## src/rtl/ga_register_writer.sv

```systemverilog
// ga_register_writer
// Gate-array register write port: decodes Z80 OUT writes to the gate array
// (A15=1, A14=0) into pen select, palette colour, mode/ROM config and,
// optionally, RAM bank configuration.
//
// Build option:
//   GA_RAMCFG_EN  - when defined, adds the RAMCFG output and decodes
//                   D[7:6]=11 as a RAM configuration write. When undefined,
//                   RAMCFG is absent and D[7:6]=11 writes are ignored.
//
// Timing: one accept per bus write (rising edge of the decoded access).
// Every register and strobe output updates on the clock edge that samples
// the accept. MODE is deferred to the next HSYNC rising edge.

module ga_register_writer (
    input  logic       CLK,
    input  logic       RESET_n,
    input  logic       IORQ_n,
    input  logic       WR_n,
    input  logic       M1_n,
    input  logic       A15,
    input  logic       A14,
    input  logic [7:0] D,
    input  logic       HSYNC,
    output logic       LROMEN,
    output logic       HROMEN,
    output logic [1:0] MODE,
    output logic [4:0] INK_SEL,
    output logic [4:0] INK_COLOUR,
    output logic       INK_WE,
    output logic       IRQ_CLR
`ifdef GA_RAMCFG_EN
    ,
    output logic [5:0] RAMCFG
`endif
);

    localparam int unsigned MODE_W   = 2;
    localparam int unsigned PEN_W    = 5;
    localparam int unsigned COLOUR_W = 5;
    localparam int unsigned BORDER   = 16;

    // Command field carried in D[7:6].
    typedef enum logic [1:0] {
        CMD_PEN = 2'b00,
        CMD_INK = 2'b01,
        CMD_CFG = 2'b10,
        CMD_RAM = 2'b11
    } cmd_e;

    logic              access_c;
    logic              accept_c;
    logic              hs_rise_c;
    cmd_e              cmd_c;
    logic              access_q;
    logic              hsync_q;
    logic [MODE_W-1:0] mode_pending_q;
    logic              pend_q;
    logic              unused_d5_c;

    // D[5] only matters for RAM configuration writes.
    assign unused_d5_c = D[5];

    // Bus decode: access qualification, single-accept edge detect, HSYNC edge.
    always_comb begin
        access_c  = 1'b0;
        accept_c  = 1'b0;
        hs_rise_c = 1'b0;
        cmd_c     = CMD_PEN;
        access_c  = ~IORQ_n & ~WR_n & M1_n & A15 & ~A14;
        accept_c  = access_c & ~access_q;
        hs_rise_c = HSYNC & ~hsync_q;
        cmd_c     = cmd_e'(D[7:6]);
    end

    // Register file, strobes and deferred mode update.
    always_ff @(posedge CLK) begin
        if (!RESET_n) begin
            // A strobe held across reset release must not be accepted.
            access_q       <= access_c;
            hsync_q        <= 1'b0;
            LROMEN         <= 1'b0;
            HROMEN         <= 1'b0;
            MODE           <= '0;
            mode_pending_q <= '0;
            pend_q         <= 1'b0;
            INK_SEL        <= '0;
            INK_COLOUR     <= '0;
            INK_WE         <= 1'b0;
            IRQ_CLR        <= 1'b0;
`ifdef GA_RAMCFG_EN
            RAMCFG         <= '0;
`endif
        end else begin
            access_q <= access_c;
            hsync_q  <= HSYNC;
            INK_WE   <= 1'b0;
            IRQ_CLR  <= 1'b0;

            // Pending mode lands on HSYNC rise; a same-cycle config write
            // below re-arms pend with the new value for the next rise.
            if (hs_rise_c && pend_q) begin
                MODE   <= mode_pending_q;
                pend_q <= 1'b0;
            end

            if (accept_c) begin
                case (cmd_c)
                    CMD_PEN: begin
                        INK_SEL <= D[4] ? PEN_W'(BORDER) : {1'b0, D[3:0]};
                    end
                    CMD_INK: begin
                        INK_COLOUR <= COLOUR_W'(D[4:0]);
                        INK_WE     <= 1'b1;
                    end
                    CMD_CFG: begin
                        LROMEN         <= D[2];
                        HROMEN         <= D[3];
                        mode_pending_q <= MODE_W'(D[1:0]);
                        pend_q         <= 1'b1;
                        IRQ_CLR        <= D[4];
                    end
                    CMD_RAM: begin
`ifdef GA_RAMCFG_EN
                        RAMCFG <= D[5:0];
`endif
                    end
                    default: begin
                    end
                endcase
            end
        end
    end

endmodule
```

## config.mk

```make
export PLATFORM = ihp-sg13g2
export DESIGN_NAME = ga_register_writer
export DESIGN_NICKNAME = d
export VERILOG_FILES = /design/src/rtl/ga_register_writer.sv
export SDC_FILE = /design/constraint.sdc
export NUM_CORES = 1
export LEC_CHECK = 0
export ABC_AREA = 1
export BUFFER_PORTS_ARGS = -buffer_cell sg13g2_buf_2
export CORE_AREA = 20 20 83 86
export CTS_BUF_LIST = sg13g2_buf_8
export DETAILED_ROUTE_END_ITERATION = 6
export DIE_AREA = 0 0 103 106
export GPL_TIMING_DRIVEN = 0
export HOLD_SLACK_MARGIN = 0.02
export PLACE_DENSITY = 0.76
export SKIP_CTS_REPAIR_TIMING = 1
export SYNTH_ARGS = -nofsm -noshare
export SYNTH_HDL_FRONTEND = slang
export SYNTH_SLANG_ARGS = --single-unit
```

## constraint.sdc

```tcl
create_clock -name CLK -period 0.9 [get_ports CLK]
set_input_delay 0.045 -clock CLK [delete_from_list [all_inputs] [get_ports CLK]]
set_output_delay 0.045 -clock CLK [all_outputs]
set_load 0.01 [all_outputs]
```

==> results of run 1 <==
[cell usage in the layout, fill, tap and decap left out]
cell type	n
nand2_1	34
buf_2	31
inv_1	30
dfrbpq_1	21
tiehi	21
nand3_1	15
nor2b_1	14
buf_8	6
nor2_2	4
buf_4	4
buf_1	4
nand4_1	3
o21ai_1	3
a21oi_1	3
nor2_1	2
nor2b_2	1
nor3_2	1
inv_4	1
nor3_1	1
nand3b_1	1
[worst max-delay path, stage by stage, from the launching register on]
cell and delay [ps]:
dfrbpq_1 190, nor3_2 160, buf_8 120, buf_4 100, nand3_1 110, nor2b_1 100
[worst max-delay path by stage]
| stage | to | slack (ps) | cells past startpoint |
|---|---|---|---|
| 6_report | mode_pending_q[0] | 10 | 5 |
| 5_1_grt | mode_pending_q[0] | -30 | 5 |
| 4_1_cts | mode_pending_q[0] | -70 | 5 |
| 3_5_place_dp | mode_pending_q[0] | -140 | 8 |
| 3_3_place_gp | mode_pending_q[1] | -10 | 7 |
| 2_1_floorplan | HROMEN | 190 | 5 |
[layout make-up]
cell class / count / share of cell area [%]
flip-flops and latches: 21 / 40.01
multi-input cells: 82 / 27.45
repair buffers: 37 / 13.62
inverters: 28 / 6.140
tie cells: 21 / 5.928
clock buffers: 5 / 4.587
plain buffers: 3 / 1.623
clock inverters: 3 / 0.6351
[logic make-up (layout without fill, tap and decap cells)]
kind of cell,after synthesis,after routing,share of synthesized area [%]
flops,21,21,52.99
compound gates,6,6,2.804
other cells,1,21,0.3738
buf+inv,31,76,10.28
simple gates,76,76,33.55
[flip-flops by register name, summed over array words and instances, names as in the netlist]
| signal | count |
|---|---|
| INK_COLOUR | 5 |
| INK_SEL | 5 |
| MODE | 2 |
| mode_pending_q | 2 |
| HROMEN | 1 |
| INK_WE | 1 |
| IRQ_CLR | 1 |
| LROMEN | 1 |
| access_q | 1 |
| hsync_q | 1 |
| pend_q | 1 |
[per-layer routing]
metal | track usage, % | wire length, um | part of all wire, %
Metal2 | 11.45 | 1806 | 52
Metal3 | 7.373 | 1578 | 46
Metal4 | 0 | 74 | 2.1
Metal5 | 0 | 0 | 0
[through the flow]
stage | power, mW | hold slack, ps | TNS (ps)
5_1_grt | 2.096 | 67.47 | -34.64
3_5_place_dp | 1.376 | 212.2 | -917.8
2_1_floorplan | 1.337 | 128.1 | 0
3_3_place_gp | 1.372 | 205.2 | -88.41
6_report | 2.029 | 71.57 | 0
4_1_cts | 2.044 | 66.96 | -279.9
[where the power goes]
| group | switching [mW] | internal, mW | total (mW) |
|---|---|---|---|
| combinational | 0.0567 | 0.0362 | 0.0929 |
| clock | 0.241 | 0.419 | 0.661 |
| sequential | 0.00227 | 1.27 | 1.28 |
==> flow_summary.toml, run 1 <==
[worst_hold_path]
hold-path-endpoint = "hsync_q"
whs_path_depth = 3
hold_start = "HSYNC"
holdCritPathClass = "input port to flip-flop"

[cells_and_area]
multi_input_area_sq_um = 705.8
regArea_sq_mm = 0.001029
diodes = 0
fin_nets = 215
drive_gt1_share_pct = 24.00
final_area_sq_mm = 0.002571
final_cells = 200
area_delta_synth_final_pct = 32.43
fillers = 197
final_util_pct = 68.13

[global_routing]
antenna_found_initial = 0
grt_pass1_vias = 917
grt_max_degree = 9
grt_usage_pct = 4.556
grt_pass1_wl_um = 5407
grt.overflow.total = 0

[run_status]
status = "complete, no violations"

[logic_synthesis]
synth.most_common_cell = "nand2_1"
synth_cell_types = 18
ys_seq_area_share_pct = 52.99
synth_area_per_cell_sq_um = 14.38
post-synth-top-area-cell = "dfrbpq_1"
synth_top_area_share_pct = 52.99
ys_top_cells_by_area = "dfrbpq_1 53%, nand2_1 13%, inv_1 7.6%"
ys_warn_count = 1
ys_top_cells_by_count = "34 x nand2_1, 27 x inv_1, 21 x dfrbpq_1"
synth_cells = 135
netlist_area_sq_mm = 0.001941
synth_seq_cells = 21
synthFlopType = "dfrbpq_1"

[timing]
post-route-period-util_pct = 98.79
skew_ps = 3.452
drv_fanout = 0
slew_violations = 0
fin_crit_ps = 889.1
worstMarginPinSlew_ps = 162.4
hold_viol = 0
rsz0062_at_grt = "true"
fmax_mhz = 1125
finalSetupViolations = 0
fin_ws_ps = 10.87
slew_headroom_pct = 93.52

[place]
placed_area_sq_mm = 0.002371
place.gp.congestion = 0.5542
dp_hpwl_um = 2794
numPortBuffers = 29
placedCellCount = 187
dp_slack_ps = -138.7

[cts]
h-tree-depth = 2
clock_latency_ps = 140
clk_pin_slew_ps = 30
cts_buffers = 5
clock-root-buffer = "buf_8"
cts_tree = "built"
cts.path.max_buffers = 2
clkSinkCount = 21

[die]
die_w_um = 103
rows = 16
tap-cell-count = 0
dieHeight_um = 106
core_sq_mm = 0.003774
dieArea_sq_mm = 0.01092
initial_utilization_pct = 51.44
ios = 32

[detailed_routing]
vias_per_cell = 4.775
drt-initial-drc-count = 47
drc = 0
num_vias = 955
drt-total-wl_um = 3459
post_drt_wl_per_cell_um = 17.30
drtAntennaViolNets = 0
first_pass_iters = 4

[worst_setup_path]
path_max_fanout = 8
start_kind = "flip-flop"
cp_data_arrival_time_ps = 910
critPathRequiredTime_ps = 920
crit_start = "access_q"
rrSetupSlack_ps = 10
reg2reg_to = "mode_pending_q[0]"
critPathCaptureType = "flip-flop"
critPathKind = "flip-flop to flip-flop"
r2r_start = "access_q"
worstRegToRegCells = 5

[power]
cellPowerDensity_mw_per_mm2 = 789.4
peakVddDrop_mv = 15.83
leakage_nw = 88.95

[flow_run]
drv_cap = 0
Note: power is estimated with default switching activity, not from simulation.
==> run 2, diff against run 1 <==
--- a/config.mk
+++ b/config.mk
@@ -7,13 +7,15 @@
 export LEC_CHECK = 0
 export ABC_AREA = 1
 export BUFFER_PORTS_ARGS = -buffer_cell sg13g2_buf_2
-export CORE_AREA = 20 20 83 86
+export CELL_PAD_IN_SITES_DETAIL_PLACEMENT = 2
+export CELL_PAD_IN_SITES_GLOBAL_PLACEMENT = 2
+export CORE_MARGIN = 20
+export CORE_UTILIZATION = 33
 export CTS_BUF_LIST = sg13g2_buf_8
 export DETAILED_ROUTE_END_ITERATION = 6
-export DIE_AREA = 0 0 103 106
 export GPL_TIMING_DRIVEN = 0
 export HOLD_SLACK_MARGIN = 0.02
-export PLACE_DENSITY = 0.76
+export PLACE_DENSITY = 0.81
 export SKIP_CTS_REPAIR_TIMING = 1
 export SYNTH_ARGS = -nofsm -noshare
 export SYNTH_HDL_FRONTEND = slang
==> constraint.sdc (replaced) <==
create_clock -name CLK -period 0.9 [get_ports CLK]
set_input_delay 0.18 -clock CLK [delete_from_list [all_inputs] [get_ports CLK]]
set_output_delay 0.18 -clock CLK [all_outputs]
set_load 0.01 [all_outputs]
==> run 2 against run 1 <==
Effect of this change: the run now ends with negative setup slack unresolved; register-to-register slack improved by 30 ps; first-iteration DRC count fell by 62%; total power rose by 1.6%; maximum frequency fell by 4.3%; clock-buffer cell count did not move; cell count did not move; sequential power barely moved; via count fell by 1.9%; combinational power rose by 22%; critical endpoint is now mode_pending_q[1]; largest cell class unchanged.
==> flow_summary.toml, run 2 (synthesis gave the netlist of run 1 again) <==
[run_status]
status = "finished with violations"
failed_checks = "negative setup slack"

[die]
dieHeight_um = 116.7
ios = 32
initial_utilization_pct = 35.42
dieArea_sq_mm = 0.01362
die_w_um = 116.7
core_sq_mm = 0.005481
rows = 19
tap-cell-count = 0

[global_routing]
grt.busiest_layer = "Metal2"
grt_max_degree = 9
grt.overflow.total = 0
metal2_usage_pct = 12.01
grt_pass1_vias = 1055
gr-usage-metal4_pct = 0
antenna_found_initial = 0
use_metal3_pct = 6.986
grt_pass1_wl_um = 6804
grt_usage_pct = 4.585

[worst_hold_path]
hold_start = "HSYNC"
holdCritPathClass = "input port to flip-flop"
hold-path-endpoint = "hsync_q"
whs_path_depth = 3

[cts]
clock_latency_ps = 140
clock-root-buffer = "buf_8"
h-tree-depth = 2
cts_tree = "built"
cts_buffers = 5
clk_pin_slew_ps = 30
cts.path.max_buffers = 2
clkSinkCount = 21

[power]
cellPowerDensity_mw_per_mm2 = 772.3
switching_power_uw = 320.0
pwr-share-seq_pct = 61.8
clkPwrFrac_pct = 32.7
peakVddDrop_mv = 8.470
combPwrFrac_pct = 5.5
switching_share_pct = 15.51
totalPowerFinal_mw = 2.063
leakage_nw = 183.1
internal-power_mw = 1.742

[worst_setup_path]
crit_path_max_incr_delay_ps = 130
critPathKind = "input port to flip-flop"
critPathCaptureType = "flip-flop"
cp_data_arrival_time_ps = 960
path_max_fanout = 8
cp_slowest_cell = "nor3_2"
path_buf_inv = 4
critPathRequiredTime_ps = 930
start_kind = "input port"
worstRegToRegCells = 5
r2r_start = "access_q"
worstPathCellList = "buf_2 > nor2_2 > inv_1 > nor3_2 > buf_8 > buf_16 > nand3_1 > nor2b_2"
crit_start = "WR_n"
reg2reg_to = "mode_pending_q[1]"
rrSetupSlack_ps = 40
cp_top_family = "simple AND/OR/NAND/NOR gates"

[timing]
hold_viol = 0
post-route-period-util_pct = 103.3
fin_ws_ps = -29.34
fin_setup_tns_ps = -29.34
fmax_mhz = 1076
rsz0062_at_grt = "true"
worstMarginPinSlew_ps = 183.9
finalSetupViolations = 1
skew_ps = 2.123
drv_fanout = 0
fin_crit_ps = 929.3
slew_violations = 0
slew_headroom_pct = 92.66

[detailed_routing]
first_pass_iters = 4
num_vias = 937
drt-total-wl_um = 4546
drtAntennaViolNets = 0
post_drt_wl_per_cell_um = 22.73
vias_per_cell = 4.685
drt-initial-drc-count = 18
drc = 0

[cells_and_area]
drive_gt1_share_pct = 25.50
diodes = 0
layout_commonest_cell = "nand2_1"
top_regs = "INK_COLOUR x5, INK_SEL x5"
final_area_sq_mm = 0.002671
area_delta_synth_final_pct = 37.57
fin_nets = 215
final_util_pct = 48.73
layout_common_cells = "34 x nand2_1, 30 x buf_2, 29 x inv_1"

[place]
placed_area_sq_mm = 0.002371
place.gp.congestion = 0.5164
dp_hpwl_um = 3533
numPortBuffers = 29

[flow_run]
drv_cap = 0
==> run 2: worst max-delay path by stage <==
stage	end	depth (start not counted)
2_1_floorplan	INK_SEL[0]	6
3_3_place_gp	INK_COLOUR[1]	7
3_5_place_dp	mode_pending_q[0]	8
4_1_cts	mode_pending_q[0]	8
5_1_grt	mode_pending_q[1]	8
6_report	mode_pending_q[1]	8
==> run 2: worst min-delay path, delay by kind of cell <==
kind	cells	cell delay (ps)
buffers and inverters	2	90
AND/OR/NAND/NOR	1	40
==> run 2: final cells by class <==
class                   instances  area (sq um)
fillers                       384          2811
multi-input cells              82         709.4
inverters                      28         170.6
clock buffers                   5         117.9
repair buffers                 37         433.6
flip-flops and latches         21          1029
plain buffers                   3         41.73
tie cells                      21         152.4
clock inverters                 3         16.33
==> run 2: through the flow <==
stage / hold slack (ps) / setup slack [ps] / instances
after CTS: 198.4 / -176.2 / 195
after detailed placement: 289.4 / -321.0 / 187
after global routing: 202.7 / -64.31 / 200
after global placement: 280.7 / -176.8 / 184
after floorplan: 263.1 / 61.42 / 155
final: 202.0 / -29.34 / 200
==> run 2: metal layers <==
layer / wire, um / vias to the layer above
Metal5: 0 / -
Metal4: 40 / 0
Metal3: 1824 / 8
Metal2: 2681 / 396
Metal1: - / 533
==> run 2: power groups by stage <==
stage	logic, mW	clock network (mW)	registers [mW]
after global placement	0.0876	0	1.29
after global routing	0.126	0.733	1.28
after floorplan	0.0494	0	1.29
final	0.113	0.674	1.28
after CTS	0.0938	0.698	1.28
after detailed placement	0.0929	0	1.29
==> run 3, diff against run 2 <==
--- a/config.mk
+++ b/config.mk
@@ -10,12 +10,12 @@
 export CELL_PAD_IN_SITES_DETAIL_PLACEMENT = 2
 export CELL_PAD_IN_SITES_GLOBAL_PLACEMENT = 2
 export CORE_MARGIN = 20
-export CORE_UTILIZATION = 33
+export CORE_UTILIZATION = 36
 export CTS_BUF_LIST = sg13g2_buf_8
 export DETAILED_ROUTE_END_ITERATION = 6
 export GPL_TIMING_DRIVEN = 0
 export HOLD_SLACK_MARGIN = 0.02
-export PLACE_DENSITY = 0.81
+export PLACE_DENSITY = 0.88
 export SKIP_CTS_REPAIR_TIMING = 1
 export SYNTH_ARGS = -nofsm -noshare
 export SYNTH_HDL_FRONTEND = slang
==> constraint.sdc (replaced) <==
create_clock -name CLK -period 1.17 [get_ports CLK]
set_input_delay 0.234 -clock CLK [delete_from_list [all_inputs] [get_ports CLK]]
set_output_delay 0.234 -clock CLK [all_outputs]
set_load 0.01 [all_outputs]
==> run 3 against run 2 <==
Effect of this change: the run now ends clean; first-iteration DRC count up 61%; clock power down 24%; combinational power shrank 35%; non-clock buffer count fell by 3; global-route usage rose by 0.64 points; highest routed layer unchanged.
==> flow_summary.toml, run 3 (synthesis gave the netlist of run 1 again) <==
[timing]
worstMarginPinSlew_ps = 354.4
whs_ps = 255.0
fin_setup_tns_ps = 0
slew_violations = 0
fin_crit_ps = 1053
hold_viol = 0
drv_fanout = 0
finalSetupViolations = 0
fmax_mhz = 949.9
rsz0062_at_grt = "false"
slew_headroom_pct = 85.86
skew_ps = 1.453
post-route-period-util_pct = 89.98

[worst_hold_path]
whs_path_depth = 3
hold_start = "HSYNC"
holdCritPathClass = "input port to flip-flop"
hold-path-endpoint = "hsync_q"

[cts]
cts_buffers = 5
h-tree-depth = 2
clock_latency_ps = 140
clock-root-buffer = "buf_8"
cts.path.max_buffers = 2
cts_tree = "built"
clkSinkCount = 21
clk_pin_slew_ps = 30

[cells_and_area]
layout_common_cells = "34 x nand2_1, 31 x buf_2, 30 x inv_1"
diodes = 0
top_regs = "INK_COLOUR x5, INK_SEL x5"
fin_nets = 212
area_delta_synth_final_pct = 29.81
drive_gt1_share_pct = 22.34
final_area_sq_mm = 0.002520
final_cells = 197
layout_commonest_cell = "nand2_1"

[detailed_routing]
first_pass_iters = 4
num_vias = 928
drc = 0
vias_per_cell = 4.711
drt-initial-drc-count = 29
drt-total-wl_um = 4381
post_drt_wl_per_cell_um = 22.24
drtAntennaViolNets = 0

[die]
dieHeight_um = 113.4
initial_utilization_pct = 39.11
rows = 18
die_w_um = 113.4
tap-cell-count = 0
core_sq_mm = 0.004964
ios = 32
dieArea_sq_mm = 0.01287

[worst_setup_path]
crit_top_cell = "nand3_1"
critPathKind = "input port to flip-flop"
critPathRequiredTime_ps = 1200
worstPathCellList = "buf_2 > inv_1 > nand3_1 > nor3_2 > buf_8 > buf_1 > nand3_1 > nor2b_1"
cp_data_arrival_time_ps = 1080
crit_path_max_incr_delay_ps = 170
start_kind = "input port"
reg2reg_to = "INK_SEL[1]"
rrSetupSlack_ps = 240
critPathCaptureType = "flip-flop"
r2r_start = "access_q"
path_max_fanout = 8
cp_slowest_cell = "nor3_2"
worstRegToRegCells = 5

[place]
placedCellCount = 187
dp_hpwl_um = 3509
place.gp.congestion = 0.5529
numPortBuffers = 29
placed_area_sq_mm = 0.002371

[global_routing]
grt_pass1_vias = 1088
grt_max_degree = 9
grt_usage_pct = 5.221
grt_pass1_wl_um = 7092
antenna_found_initial = 0
grt.overflow.total = 0

[run_status]
status = "complete, no violations"

[power]
leakage_nw = 156.7
cellPowerDensity_mw_per_mm2 = 623.3
peakVddDrop_mv = 7.522

[flow_run]
drv_cap = 0
[run 3: changes by cell type in the layout (fill, tap and decap cells not counted), sizes merged]
cell  change
buf       -3
[run 3: layout make-up]
cell class | count | area [sq um]
fillers | 352 | 2444
inverters | 28 | 157.9
clock buffers | 5 | 117.9
flip-flops and latches | 21 | 1029
tie cells | 21 | 152.4
multi-input cells | 82 | 705.8
clock inverters | 3 | 16.33
plain buffers | 3 | 41.73
repair buffers | 34 | 299.4
[run 3: worst max-delay path by stage]
stage	slack, ps	from	to
after floorplan	280	IORQ_n	INK_SEL[0]
after global placement	30	D[6]	INK_COLOUR[4]
after detailed placement	-100	IORQ_n	mode_pending_q[1]
after CTS	60	IORQ_n	INK_COLOUR[3]
after global routing	30	A14	INK_COLOUR[3]
final	120	A14	INK_SEL[1]
[run 3: metal layers]
metal / up-vias / wire, um / global-route usage [%]
Metal1: 529 / - / -
Metal2: 397 / 2530 / 13.84
Metal4: 0 / 11 / 0
Metal3: 2 / 1838 / 7.813
Metal5: - / 0 / 0
[run 3: where the power goes]
| part | internal, mW | switching [mW] | total [mW] |
|---|---|---|---|
| Clock | 0.323 | 0.193 | 0.515 |
| Sequential | 0.980 | 0.00179 | 0.981 |
| Combinational | 0.0270 | 0.0470 | 0.0740 |
[run 3: metrics by stage]
step | util (%) | total power, mW | setup slack, ps
floorplan | - | 1.028 | 277.4
global placement | 47.33 | 1.057 | 26.27
detailed placement | 47.77 | 1.062 | -95.32
CTS | 50.48 | 1.587 | 56.61
global route | 50.77 | 1.626 | 29.14
finish | 50.77 | 1.571 | 117.2
[run 3: worst max-delay path: cells and delay by family]
kind	cells	cell delay (ps)
and+or+nand+nor	4	480
buffers and inverters	4	370
